===== config.mk =====
export PLATFORM = asap7
export DESIGN_NAME = apb_slave_regfile
export DESIGN_NICKNAME = d
export VERILOG_FILES = /design/src/rtl/apb_slave_regfile.sv
export SDC_FILE = /design/constraint.sdc
export NUM_CORES = 1
export LEC_CHECK = 0
export ABC_AREA = 1
export BUFFER_PORTS_ARGS = -buffer_cell BUFx2_ASAP7_75t_R
export CAP_MARGIN = 20
export CORE_MARGIN = 1
export CORE_UTILIZATION = 50
export CORNER = BC
export CTS_BUF_LIST = BUFx2_ASAP7_75t_R
export DETAILED_ROUTE_END_ITERATION = 8
export PLACE_DENSITY = 0.75
export SETUP_SLACK_MARGIN = 5.0
export SLEW_MARGIN = 30
export SYNTH_ARGS = -nofsm -noshare
export SYNTH_HDL_FRONTEND = slang
export SYNTH_SLANG_ARGS = --single-unit

===== constraint.sdc =====
# times in ps, capacitances in fF
create_clock -name PCLK -period 760 [get_ports PCLK]
set_input_delay 190 -clock PCLK [delete_from_list [all_inputs] [get_ports PCLK]]
set_output_delay 190 -clock PCLK [all_outputs]
set_load 1 [all_outputs]

===== src/rtl/apb_slave_regfile.sv =====
// apb_slave_regfile: APB completer with a bank of 8-bit registers, programmable wait states and reg 0 as ctrl_out.
// Define APB_SLV_PSLVERR_EN to add the registered PSLVERR response for addresses >= NUM_REGS.
module apb_slave_regfile #(
   parameter int NUM_REGS    = 16,
   parameter int WAIT_CYCLES = 1
) (
   input  logic       PCLK,
   input  logic       PRESETn,
   input  logic       PSELx,
   input  logic       PENABLE,
   input  logic       PWRITE,
   input  logic [7:0] PADDR,
   input  logic [7:0] PWDATA,
   output logic [7:0] PRDATA,
   output logic       PREADY,
`ifdef APB_SLV_PSLVERR_EN
   output logic       PSLVERR,
`endif
   output logic [7:0] ctrl_out
);
   localparam logic [1:0] ST_IDLE  = 2'd0;
   localparam logic [1:0] ST_WAIT  = 2'd1;
   localparam logic [1:0] ST_READY = 2'd2;
   localparam logic [3:0] CNT_INIT = 4'(WAIT_CYCLES);

   logic [1:0] state_q, state_d;
   logic [7:0] addr_q, addr_d;
   logic       wr_q, wr_d;
   logic [3:0] cnt_q, cnt_d;
   logic       ready_q, ready_d;
   logic [7:0] rdata_q, rdata_d;
   logic [7:0] regs_q [NUM_REGS];
   logic [7:0] regs_d [NUM_REGS];
`ifdef APB_SLV_PSLVERR_EN
   logic       err_q, err_d;
`endif

   logic       go_ready;
   logic       in_range;
   logic       lk_wr;
   logic [7:0] lk_addr;
   logic [7:0] rd_val;

   // With zero wait states READY is entered on the setup edge, so the lookup must use the live bus.
   assign lk_addr  = (state_q == ST_IDLE) ? PADDR : addr_q;
   assign lk_wr    = (state_q == ST_IDLE) ? PWRITE : wr_q;
   assign in_range = {1'b0, lk_addr} < 9'(NUM_REGS);

   always_comb begin
      rd_val = 8'h00;
      for (int i = 0; i < NUM_REGS; i++)
         if (lk_addr == 8'(i)) rd_val = regs_q[i];
   end

   always_comb begin
      state_d  = state_q;
      addr_d   = addr_q;
      wr_d     = wr_q;
      cnt_d    = cnt_q;
      ready_d  = ready_q;
      rdata_d  = rdata_q;
      regs_d   = regs_q;
      go_ready = 1'b0;
`ifdef APB_SLV_PSLVERR_EN
      err_d    = err_q;
`endif
      if (state_q == ST_IDLE) begin
         if (PSELx && !PENABLE) begin
            addr_d   = PADDR;
            wr_d     = PWRITE;
            cnt_d    = CNT_INIT;
            go_ready = (WAIT_CYCLES == 0);
            state_d  = (WAIT_CYCLES == 0) ? ST_READY : ST_WAIT;
         end
      end else if (!PSELx) begin
         state_d = ST_IDLE;
         ready_d = 1'b0;
         rdata_d = 8'h00;
`ifdef APB_SLV_PSLVERR_EN
         err_d   = 1'b0;
`endif
      end else if (state_q == ST_WAIT) begin
         if (PENABLE) begin
            cnt_d = (cnt_q != 4'd0) ? cnt_q - 4'd1 : cnt_q;
            if (cnt_q <= 4'd1) begin
               state_d  = ST_READY;
               go_ready = 1'b1;
            end
         end
      end else if (PENABLE && ready_q) begin
         for (int i = 0; i < NUM_REGS; i++)
            if (wr_q && addr_q == 8'(i)) regs_d[i] = PWDATA;
         state_d = ST_IDLE;
         ready_d = 1'b0;
         rdata_d = 8'h00;
`ifdef APB_SLV_PSLVERR_EN
         err_d   = 1'b0;
`endif
      end
      if (go_ready) begin
         ready_d = 1'b1;
         rdata_d = (lk_wr || !in_range) ? 8'h00 : rd_val;
`ifdef APB_SLV_PSLVERR_EN
         err_d   = !in_range;
`endif
      end
   end

   always_ff @(posedge PCLK or negedge PRESETn) begin
      if (!PRESETn) begin
         state_q <= ST_IDLE;
         addr_q  <= 8'h00;
         wr_q    <= 1'b0;
         cnt_q   <= 4'd0;
         ready_q <= 1'b0;
         rdata_q <= 8'h00;
         for (int i = 0; i < NUM_REGS; i++) regs_q[i] <= 8'h00;
`ifdef APB_SLV_PSLVERR_EN
         err_q   <= 1'b0;
`endif
      end else begin
         state_q <= state_d;
         addr_q  <= addr_d;
         wr_q    <= wr_d;
         cnt_q   <= cnt_d;
         ready_q <= ready_d;
         rdata_q <= rdata_d;
         regs_q  <= regs_d;
`ifdef APB_SLV_PSLVERR_EN
         err_q   <= err_d;
`endif
      end
   end

   assign PRDATA   = rdata_q;
   assign PREADY   = ready_q;
   assign ctrl_out = regs_q[0];
`ifdef APB_SLV_PSLVERR_EN
   assign PSLVERR  = err_q;
`endif
endmodule


# Word-level counts from Yosys, hierarchy flattened
# Cells that the tools add are included.
# totals
in_bits,21
latch_bits,0
out_inout_bits,17
mem_bits_rw,0
mem_count,0
reg_bits,152
romBits,0
# op_classes
mul,0
n_div,0
n_shift,0
reduce_logical,49
n_eq_ne,38
add_sub_neg,1
n_bitwise,2
muxes,47
magnitude_cmp,2
# ops
operator,count
8-bit 2-to-1 mux,23
"8-bit by 4-bit equality test with 1-bit output, second input constant",16
5-bit AND reduction,17
"8-bit by 3-bit equality test with 1-bit output, second input constant",8
"8-bit by 2-bit equality test with 1-bit output, second input constant",4
4-bit 2-to-1 mux,6
1-bit logical AND,18
"8-bit by 1-bit equality test with 1-bit output, second input constant",2
8-bit logical NOT,2
2-bit 2-to-1 mux,7
1-bit 2-to-1 mux,11
"8-bit by 5-bit < comparator with 1-bit output, second input constant",1
2-bit nonzero test,4
"4-bit by 1-bit <= comparator with 1-bit output, second input constant",1
"4-bit by 1-bit != test with 1-bit output, second input constant",1
"4-bit by 3-bit != test with 1-bit output, second input constant",1
"4-bit != test, second input constant",1
4-bit AND reduction,1
4-bit nonzero test,1
"4-bit by 1-bit subtractor with 4-bit output, second input constant",1
"3-bit by 1-bit != test with 1-bit output, second input constant",1
"3-bit != test, second input constant",1
3-bit AND reduction,1
"2-bit by 1-bit equality test with 1-bit output, second input constant",1
7 further kinds,9

# Depth between registers and ports, before layout
# Gate-level depths: netlist (run 1).
# depth
depth_word,21
ltp_mapped,15
ltp_nobuf,14

# Least setup slack after synthesis (run 1)
# No wires, ideal clock.
# synth_path
path_kind,in2reg
from,input port PADDR[6]
to,register rdata_q[0] (netlist: PRDATA[0])
setup_time_ps,15.0
stages,12
arrival_ps,372.1
setup_slack_ps,372.8
cell_sequence,NOR2x1 > AND2x2 > OAI21x1 > NOR3x2 > BUFx12f > NAND2x1 > OAI21x1 > AOI21x1 > NOR3x1 > NAND3x1 > AOI21x1 > OAI21x1
# synth_via
elab_chain_len,20
# synth_rtl
item,line_no,source
from (decl),12,"input logic [7:0] PADDR,"
8-bit 2-to-1 mux (*),45,assign lk_addr = (state_q == ST_IDLE) ? PADDR : addr_q;
8-bit logical NOT,52,if (lk_addr == 8'(i)) rd_val = regs_q[i];
8-bit 2-to-1 mux (16 in a row),52,
8-bit 2-to-1 mux (*),102,rdata_d = (lk_wr || !in_range) ? 8'h00 : rd_val;
8-bit 2-to-1 mux (*),100,if (go_ready) begin
to (signal assigned),127,rdata_q <= rdata_d;
to (decl),31,"logic [7:0] rdata_q, rdata_d;"
# Mark *: on every way between the ends. The rest lies on a longest branch, timed or not.
# A chain may end at the register's enable or synchronous reset.

# Worst setup path in the final report (run 1)
# layout_path
from,input port PADDR[6]
to,register rdata_q[7] (netlist: PRDATA[7])
# The elaborated chain is that of the path after synthesis.

==> impl_metrics.tcl, run 1 <==
set metrics [dict create \
    synth-compound-area-share 0.1877 \
    synth.most_common_cell "NOR2x1" \
    reg2reg_slack_ps 402 \
    min_path_cells 1 \
    die_area_um2 322.1 \
    syn_area_per_cell_um2 0.1358 \
    p_leak_nw 68.30 \
    setup_viol 0 \
    drt-initial-drc-count 214 \
    dieHeight_um 17.95 \
    avgViaCountPerCell 6.965 \
    worstHoldStart "cnt_q[0]" \
    synthSimpleGateAreaFrac 0.2685 \
    post-cts-setup-buffer-count 0 \
    fill_cells 1286 \
    synth-seq-area-share 0.4532 \
    antenna_cells 0 \
    routedWlPerCell_um 2.176 \
    max_clock_freq_mhz 2510 \
    area_delta_synth_final_pct 9.335 \
    synth_area_leaders "DFFASRHQNx1 (45%), NOR2x1 (11%), AO21x1 (10%)" \
    cp-end-kind "register" \
    cts-buffers-inserted 17 \
    status "finished clean" \
    worstReg2RegStart "state_q[1]" \
    ys_top_cells_by_count "NOR2x1 (163), DFFASRHQNx1 (152), INVx1 (150)" \
    slew_violations 0 \
    portBuffers 37 \
    clkLatencyLatePin_ps 65 \
    htree_levels 4 \
    maxSlewHeadroom 0.1663 \
    syn_inst 936 \
    clock_path_buffers 2 \
    cts_resized 0 \
    synth-main-ff-cell "DFFASRHQNx1" \
    ys_async_sr_fraction 1.000 \
    final_nets 1115 \
    grt_use_total 0.1017 \
    start_kind "primary input" \
    cts.sinks 152 \
    critPathMaxFanout 16 \
    ios 38 \
    initial_core_util 0.5114 \
    grt_max_degree 88 \
    ant_nets 0 \
    coreArea_um2 248.6 \
    cts_tree "done" \
    drc 0 \
    synth_comb_area_leader "simple AND/OR/NAND/NOR gates" \
    dp.final_hpwl_mm 1.914 \
    max_slew.worst_pin.slew_ps 266.8 \
    synth_seq_cells 152 \
    timing.final.crit_share 0.5243 \
    clock_skew_ps 6.945 \
    synth_top_area_share 0.4532 \
    r2r-end "PRDATA[7]" \
    max-vdd-ir-drop_mv 1.679 \
    netlist-cell-type-count 34 \
    die_w_um 17.95 \
    rsz0062_at_grt "false" \
    final_util 0.5591 \
    wirelength_mm 2.661 \
    synth-xor-area-share 0 \
    gr-total-overflow 0 \
    drv_cap 0 \
    worst_ep_arrival_time_ps 446 \
    setup.worst_path.class "primary input to register" \
    drive_gt1_frac 0.1201 \
    drt_pass1_iterations 4 \
    grt_pass1_vias 7420 \
    hold_path_class "register to register" \
    cts_hold_buf 0 \
    place.gp.congestion 0.6167 \
    power_density_nw_per_um2 4718 \
    rr_worst_depth 11 \
    finalHoldViolations 0 \
    yosysWarnings 1 \
    synth_fa_ha_area_frac 0 \
    vias 8518 \
    synth_top_area_cell "DFFASRHQNx1" \
    cts_root_buf "BUFx2" \
    syn_area_um2 127.1 \
    min_delay_worst_endpoint "cnt_q[0]" \
    period_minus_slack_ps 398.5 \
    grt_pass1_wl_mm 4.073 \
    setup_tns_ps 0 \
    row_count 58 \
    required_ps 807 \
    path_clk_slew_ps 35 \
]
cells by family after synthesis:
logic type / Yosys count
buffers and inverters: 203
AOI/OAI and AO/OA: 242
and+or+nand+nor: 338
DFF: 152
other: 1
state kept, by name, indices dropped and copies added, names as in the netlist:
name and count:
PRDATA 8, PREADY 1, addr_q 8, cnt_q 4
ctrl_out 8, regs_q 120, state_q 2, wr_q 1
worst max-delay path by stage:
stage             start   endpoint  slack [ps]  depth (start not counted)
2_1_floorplan  PADDR[6]  PRDATA[0]         373                         12
3_3_place_gp   PADDR[6]  PRDATA[0]         308                         12
3_5_place_dp   PADDR[5]  PRDATA[3]         305                         12
4_1_cts        PADDR[5]  PRDATA[6]         368                         12
5_1_grt        PADDR[5]  PRDATA[6]         355                         12
6_report       PADDR[6]  PRDATA[7]         362                         12
worst max-delay path, cell delays in order:
cell	delay (ps)
BUFx2	12
NOR2x1	11
AND2x2	18
OAI21x1	47
NOR3x2	62
NAND2x1	25
OAI21x1	13
AOI21x1	12
NOR3x1	12
NAND3x1	13
AOI21x1	9
OAI21x1	9
layout by cell type, fill, tap and decap left out, types with 10 or more instances in the layout:
cell and instances:
NOR2x1 163, DFFASRHQNx1 152, TIEHIx1 152, INVx1 150, AO21x1 148, NAND2x1 57
BUFx2 54, NAND3x1 40, AOI21x1 33, OA21x2 27, AND3x1 25, OAI21x1 20
OR2x2 11, AND2x2 10
metal layers:
metal	wire, µm	track usage	part of all wire	vias to the layer above
M4	327	0.02608	0.12	46
M6	0	0	0	0
M3	1319	0.2016	0.50	561
M1	-	-	-	3146
M2	982	0.2569	0.37	4765
M7	0	0	0	-
M5	32	0.01479	0.012	0
metrics by stage:
step,power [mW],setup slack [ps],cell area [µm²],hold WS [ps],instances
finish,0.6559,361.5,139.0,45.18,1223
detailed placement,0.4852,305.3,135.3,44.22,1191
global route,0.6783,354.9,139.0,46.70,1223
floorplan,0.4666,372.8,133.7,42.69,1087
global placement,0.4831,307.8,135.3,43.94,1191
CTS,0.6545,368.2,139.0,45.12,1223
power by group:
group	switching, mW	internal [mW]
registers	0.0209	0.218
clock network	0.128	0.0475
logic	0.166	0.0748
total	0.315	0.341
area by class of cell:
type | instances | area (µm²) | share of cell area
clock buffer | 18 | 1.312 | 0.009440
clock inverter | 14 | 2.406 | 0.01731
inverter | 153 | 6.780 | 0.04877
multi-input combinational | 580 | 58.00 | 0.4172
sequential | 152 | 57.62 | 0.4145
tap | 116 | 3.383 | 0.02433
tie | 152 | 6.648 | 0.04783
timing repair buffer | 38 | 2.858 | 0.02056
No activity file was read; power rests on OpenSTA's default activity.
==> run 2, diff against run 1 <==
==> constraint.sdc (replaced) <==
# times in ps, capacitances in fF
create_clock -name PCLK -period 417 [get_ports PCLK]
set_input_delay 104.25 -clock PCLK [delete_from_list [all_inputs] [get_ports PCLK]]
set_output_delay 104.25 -clock PCLK [all_outputs]
set_load 1 [all_outputs]
==> run 2 against run 1 <==
  * Sequential share of layout area decreased by 0.16 points
  * Combinational power up 82%
  * Core utilization grew 0.21 points
  * Cell count increased by 0.16%
  * Clock power up 90%
  * Via count fell by 1.1%
==> impl_metrics.tcl, run 2 (synthesis results as in run 1) <==
set metrics [dict create \
    rr_worst_depth 11 \
    start_kind "register" \
    wl_m3_mm 1.325 \
    slew_violations 0 \
    htree_levels 4 \
    max_slew.worst_pin.slew_ps 185.9 \
    r2r-end "PRDATA[2]" \
    cts_resized 0 \
    cp_slowest_cell "DFFASRHQNx1" \
    initial_core_util 0.5114 \
    worst_ep_arrival_time_ps 407 \
    finalHoldViolations 0 \
    ant_nets 0 \
    wl_m4_um 286 \
    reg2reg_slack_ps 59 \
    max-vdd-ir-drop_mv 2.562 \
    status "finished clean" \
    coreArea_um2 248.6 \
    power_density_nw_per_um2 8646 \
    drive_gt1_frac 0.1217 \
    worstHoldStart "regs_q[5]" \
    drt-initial-drc-count 139 \
    critPathMaxFanout 16 \
    cts_root_buf "BUFx2" \
    required_ps 466 \
    clock_skew_ps 7.753 \
    setup_viol 0 \
    drt_pass1_iterations 4 \
    area_delta_synth_final_pct 9.748 \
    final_common_cell "NOR2x1" \
    drv_cap 0 \
    maxSlewHeadroom 0.4191 \
    antenna_cells 0 \
    drc 0 \
    regMostFlops "regs_q" \
    path_clk_slew_ps 38 \
    largest_register_ffs 120 \
    period_minus_slack_ps 357.9 \
    setup_tns_ps 0 \
    cpMostUsedCell "OAI21x1" \
    fill_cells 1281 \
    crit_chain "NAND2x2 -> OAI21x1 -> OAI21x1 -> NOR3x2 -> NAND2x1 -> OAI21x1 -> AOI21x1 -> NOR3x1 -> NAND3x1 -> AOI21x1 -> OAI21x1" \
    gr-total-overflow 0 \
    clock_path_buffers 2 \
    row_count 58 \
    die_w_um 17.95 \
    dp.final_hpwl_mm 1.898 \
    cts_tree "done" \
    avgViaCountPerCell 6.878 \
    timing.final.crit_share 0.8582 \
    post-cts-setup-buffer-count 0 \
    wl_m2_um 979 \
    grt_pass1_wl_mm 4.105 \
    place.gp.congestion 0.6058 \
    grt_max_degree 60 \
    routedWlPerCell_um 2.145 \
    p_leak_nw 68.58 \
    cts-buffers-inserted 17 \
    cts_hold_buf 0 \
    ios 38 \
    cpPeakStageDelay_ps 91 \
    crit_start "state_q[1]" \
    die_area_um2 322.1 \
    dpl-instance-area_um2 135.5 \
    clkLatencyLatePin_ps 66 \
    worstReg2RegStart "state_q[1]" \
    setup.worst_path.class "register to register" \
    layout_common_cells "NOR2x1 (163), DFFASRHQNx1 (152), TIEHIx1 (152)" \
    grt_pass1_vias 7607 \
    stdcell_area_um2 139.5 \
    grt_use_total 0.1013 \
    final_nets 1117 \
    max_clock_freq_mhz 2794 \
    dieHeight_um 17.95 \
    hold_path_class "register to register" \
    cts.sinks 152 \
    wirelength_mm 2.628 \
    crit_path_end "PRDATA[2]" \
    vias 8425 \
    cp-end-kind "register" \
    rsz0062_at_grt "false" \
    portBuffers 37 \
]
==> run 2: changes by cell type in the layout (fill, tap and decap cells not counted), sizes merged <==
cell,change
CKINVDC,+1
BUF,+1
==> run 2: report_power, final <==
group	switching, mW	internal [mW]	leakage, nW
Combinational	0.302	0.137	50.1
Sequential	0.0374	0.398	16.5
Clock	0.242	0.0901	2.00
==> run 2: routing by layer <==
| metal | global-route usage | part of all wire | up-vias |
|---|---|---|---|
| M4 | 0.02741 | 0.11 | 42 |
| M3 | 0.2010 | 0.50 | 515 |
| M1 | - | - | 3150 |
| M7 | 0 | 0 | - |
| M6 | 0 | 0 | 0 |
| M5 | 0.01517 | 0.014 | 0 |
| M2 | 0.2536 | 0.37 | 4718 |
==> run 2: worst min-delay path by stage <==
stage                     cells after the start        end  slack (ps)
after floorplan                               1   cnt_q[0]          43
after global placement                        1   cnt_q[0]          45
after detailed placement                      1   cnt_q[0]          45
after CTS                                     1   cnt_q[0]          46
after global routing                          2  addr_q[7]          43
final                                         2  PRDATA[5]          45
==> run 2: stage by stage <==
step	power (mW)	utilization	cells	setup slack [ps]	hold slack [ps]
2_1_floorplan	0.8504	-	1087	115.6	42.69
3_3_place_gp	0.8814	0.5449	1193	49.66	44.54
3_5_place_dp	0.8848	0.5449	1193	46.29	44.72
4_1_cts	1.205	0.5612	1225	63.03	45.62
5_1_grt	1.246	0.5612	1225	43.64	42.76
6_report	1.206	0.5612	1225	59.11	44.76
==> run 2: final cells by class <==
class,count,area [µm²],area share
multi-input combinational,580,58.00,0.4157
sequential,152,57.62,0.4130
inverter,153,6.780,0.04859
tie,152,6.648,0.04765
tap,116,3.383,0.02424
timing repair buffer,40,3.033,0.02173
clock inverter,15,2.829,0.02027
clock buffer,17,1.239,0.008882
==> run 2: critical path, delay by kind of cell (launching register included) <==
family           cells  cell delay (ps)
AND/OR/NAND/NOR      5              151
flip-flops           1               91
AO/OA/AOI/OAI        6               86
==> run 3, diff against run 2 <==
==> constraint.sdc (replaced) <==
# times in ps, capacitances in fF
create_clock -name PCLK -period 380 [get_ports PCLK]
set_input_delay 95 -clock PCLK [delete_from_list [all_inputs] [get_ports PCLK]]
set_output_delay 95 -clock PCLK [all_outputs]
set_load 1 [all_outputs]
==> run 3 against run 2 <==
  * Worst setup slack got worse by 6.2 ps
  * Sequential power increased by 8.0%
  * Critical path depth rose by 4
  * Highest routed layer unchanged
==> impl_metrics.tcl, run 3 (synthesis results as in run 1) <==
set metrics [dict create \
    status "finished clean" \
    wirelength_mm 2.666 \
    vias 8482 \
    timing.final.crit_share 0.8607 \
    initial_core_util 0.5114 \
    die_w_um 17.95 \
    drive_gt1_frac 0.1249 \
    routedWlPerCell_um 2.169 \
    path_clk_slew_ps 37 \
    start_kind "register" \
    rsz0062_at_grt "false" \
    dp.final_hpwl_mm 1.925 \
    avgViaCountPerCell 6.902 \
    worst_ep_arrival_time_ps 388 \
    max_slew.worst_pin.slew_ps 131.2 \
    final_nets 1121 \
    critPathMaxFanout 23 \
    p_leak_nw 69.46 \
    grt_use_total 0.1025 \
    maxSlewHeadroom 0.5901 \
    clock_path_buffers 2 \
    multiInputGateArea_um2 58.00 \
    grt_max_degree 59 \
    power_density_nw_per_um2 9527 \
    fill_cells 1341 \
    area_delta_synth_final_pct 10.33 \
    max-vdd-ir-drop_mv 3.053 \
    regMostFlops "regs_q" \
    layout_common_cells "NOR2x1 (163), DFFASRHQNx1 (152), TIEHIx1 (152)" \
    gr-total-overflow 0 \
    largest_register_ffs 120 \
    final_common_cell "NOR2x1" \
    clock_skew_ps 7.046 \
    ant_nets 0 \
    period_minus_slack_ps 327.1 \
    drt_pass1_iterations 4 \
    row_count 58 \
    cts_root_buf "BUFx2" \
    setup_tns_ps 0 \
    register_area_um2 57.62 \
    cts_resized 0 \
    drt-initial-drc-count 166 \
    antenna_cells 0 \
    drv_cap 0 \
    cts-buffers-inserted 17 \
    cts_hold_buf 0 \
    max_clock_freq_mhz 3058 \
    clkLatencyLatePin_ps 67 \
    die_area_um2 322.1 \
    slew_violations 0 \
    coreArea_um2 248.6 \
    grt_pass1_wl_mm 4.089 \
    setup_viol 0 \
    cp-end-kind "register" \
    rr_worst_depth 15 \
    drc 0 \
    hold_path_class "primary input to asynchronous set/reset pin" \
    setup.worst_path.class "register to register" \
    cts.sinks 152 \
    required_ps 441 \
    htree_levels 4 \
    post-cts-setup-buffer-count 0 \
    place.gp.congestion 0.6068 \
    ios 38 \
    finalHoldViolations 0 \
    cts_tree "done" \
    grt_pass1_vias 7446 \
    final_util 0.5642 \
    portBuffers 37 \
    dieHeight_um 17.95 \
]
## run 3: cell types whose count changed in the layout (fill, tap and decap cells not counted), sizes merged
cell / previous run / this run
BUF: 57 / 61
## run 3: final timing paths
| path | startpoint | endpoint | slack [ps] |
|---|---|---|---|
| max in group asynchronous | PRESETn | ctrl_out[5] | 254 |
| worst max-delay path | state_q[0] | PRDATA[7] | 53 |
| worst max register to register | state_q[0] | PRDATA[7] | 53 |
| min in group PCLK | PADDR[7] | addr_q[7] | 38 |
| worst min-delay path | PRESETn | regs_q[11] | 31 |
| worst min register to register | cnt_q[0] | cnt_q[0] | 45 |
## run 3: critical path: stages (launching register included)
cell,delay (ps)
DFFASRHQNx1,71
BUFx3,30
AOI21x1,10
INVx1,8
NAND2x1,17
INVx1,18
NAND2x2,25
INVx5,25
NAND3x1,28
NAND3x1,13
OAI21x1,13
AOI21x1,10
NOR3x1,12
NAND3x1,9
AOI21x1,11
OAI21x1,8
## run 3: final cells by class
class / instances / area share
Multi-Input combinational cell: 580 / 0.4135
Sequential cell: 152 / 0.4108
Inverter: 153 / 0.04833
Tie cell: 152 / 0.04740
Timing Repair Buffer: 44 / 0.02661
Tap cell: 116 / 0.02411
Clock inverter: 15 / 0.02048
Clock buffer: 17 / 0.008835
## run 3: metal layers
layer  GRT usage  routed length, µm  part of all wire  vias up
M5       0.01693                 47             0.018        0
M1             -                  -                 -     3158
M7             0                  0                 0        -
M4       0.02778                333              0.12       51
M6             0                  0                 0        0
M2        0.2513                946              0.35     4692
M3        0.2060               1339              0.50      581
## run 3: stage by stage
stage | cells | setup slack, ps | hold WS (ps) | power, mW | instance area [µm²]
CTS | 1229 | 57.39 | 36.87 | 1.334 | 140.3
floorplan | 1087 | 87.85 | 42.69 | 0.9332 | 133.7
global route | 1229 | 38.61 | 27.87 | 1.379 | 140.3
finish | 1229 | 52.94 | 30.65 | 1.336 | 140.3
detailed placement | 1197 | 46.53 | 44.84 | 0.9772 | 136.2
global placement | 1197 | 47.92 | 44.06 | 0.9742 | 136.2
## run 3: power by group
part,switching [mW],internal [mW]
Clock,0.271,0.100
Combinational,0.340,0.156
Sequential,0.0335,0.436
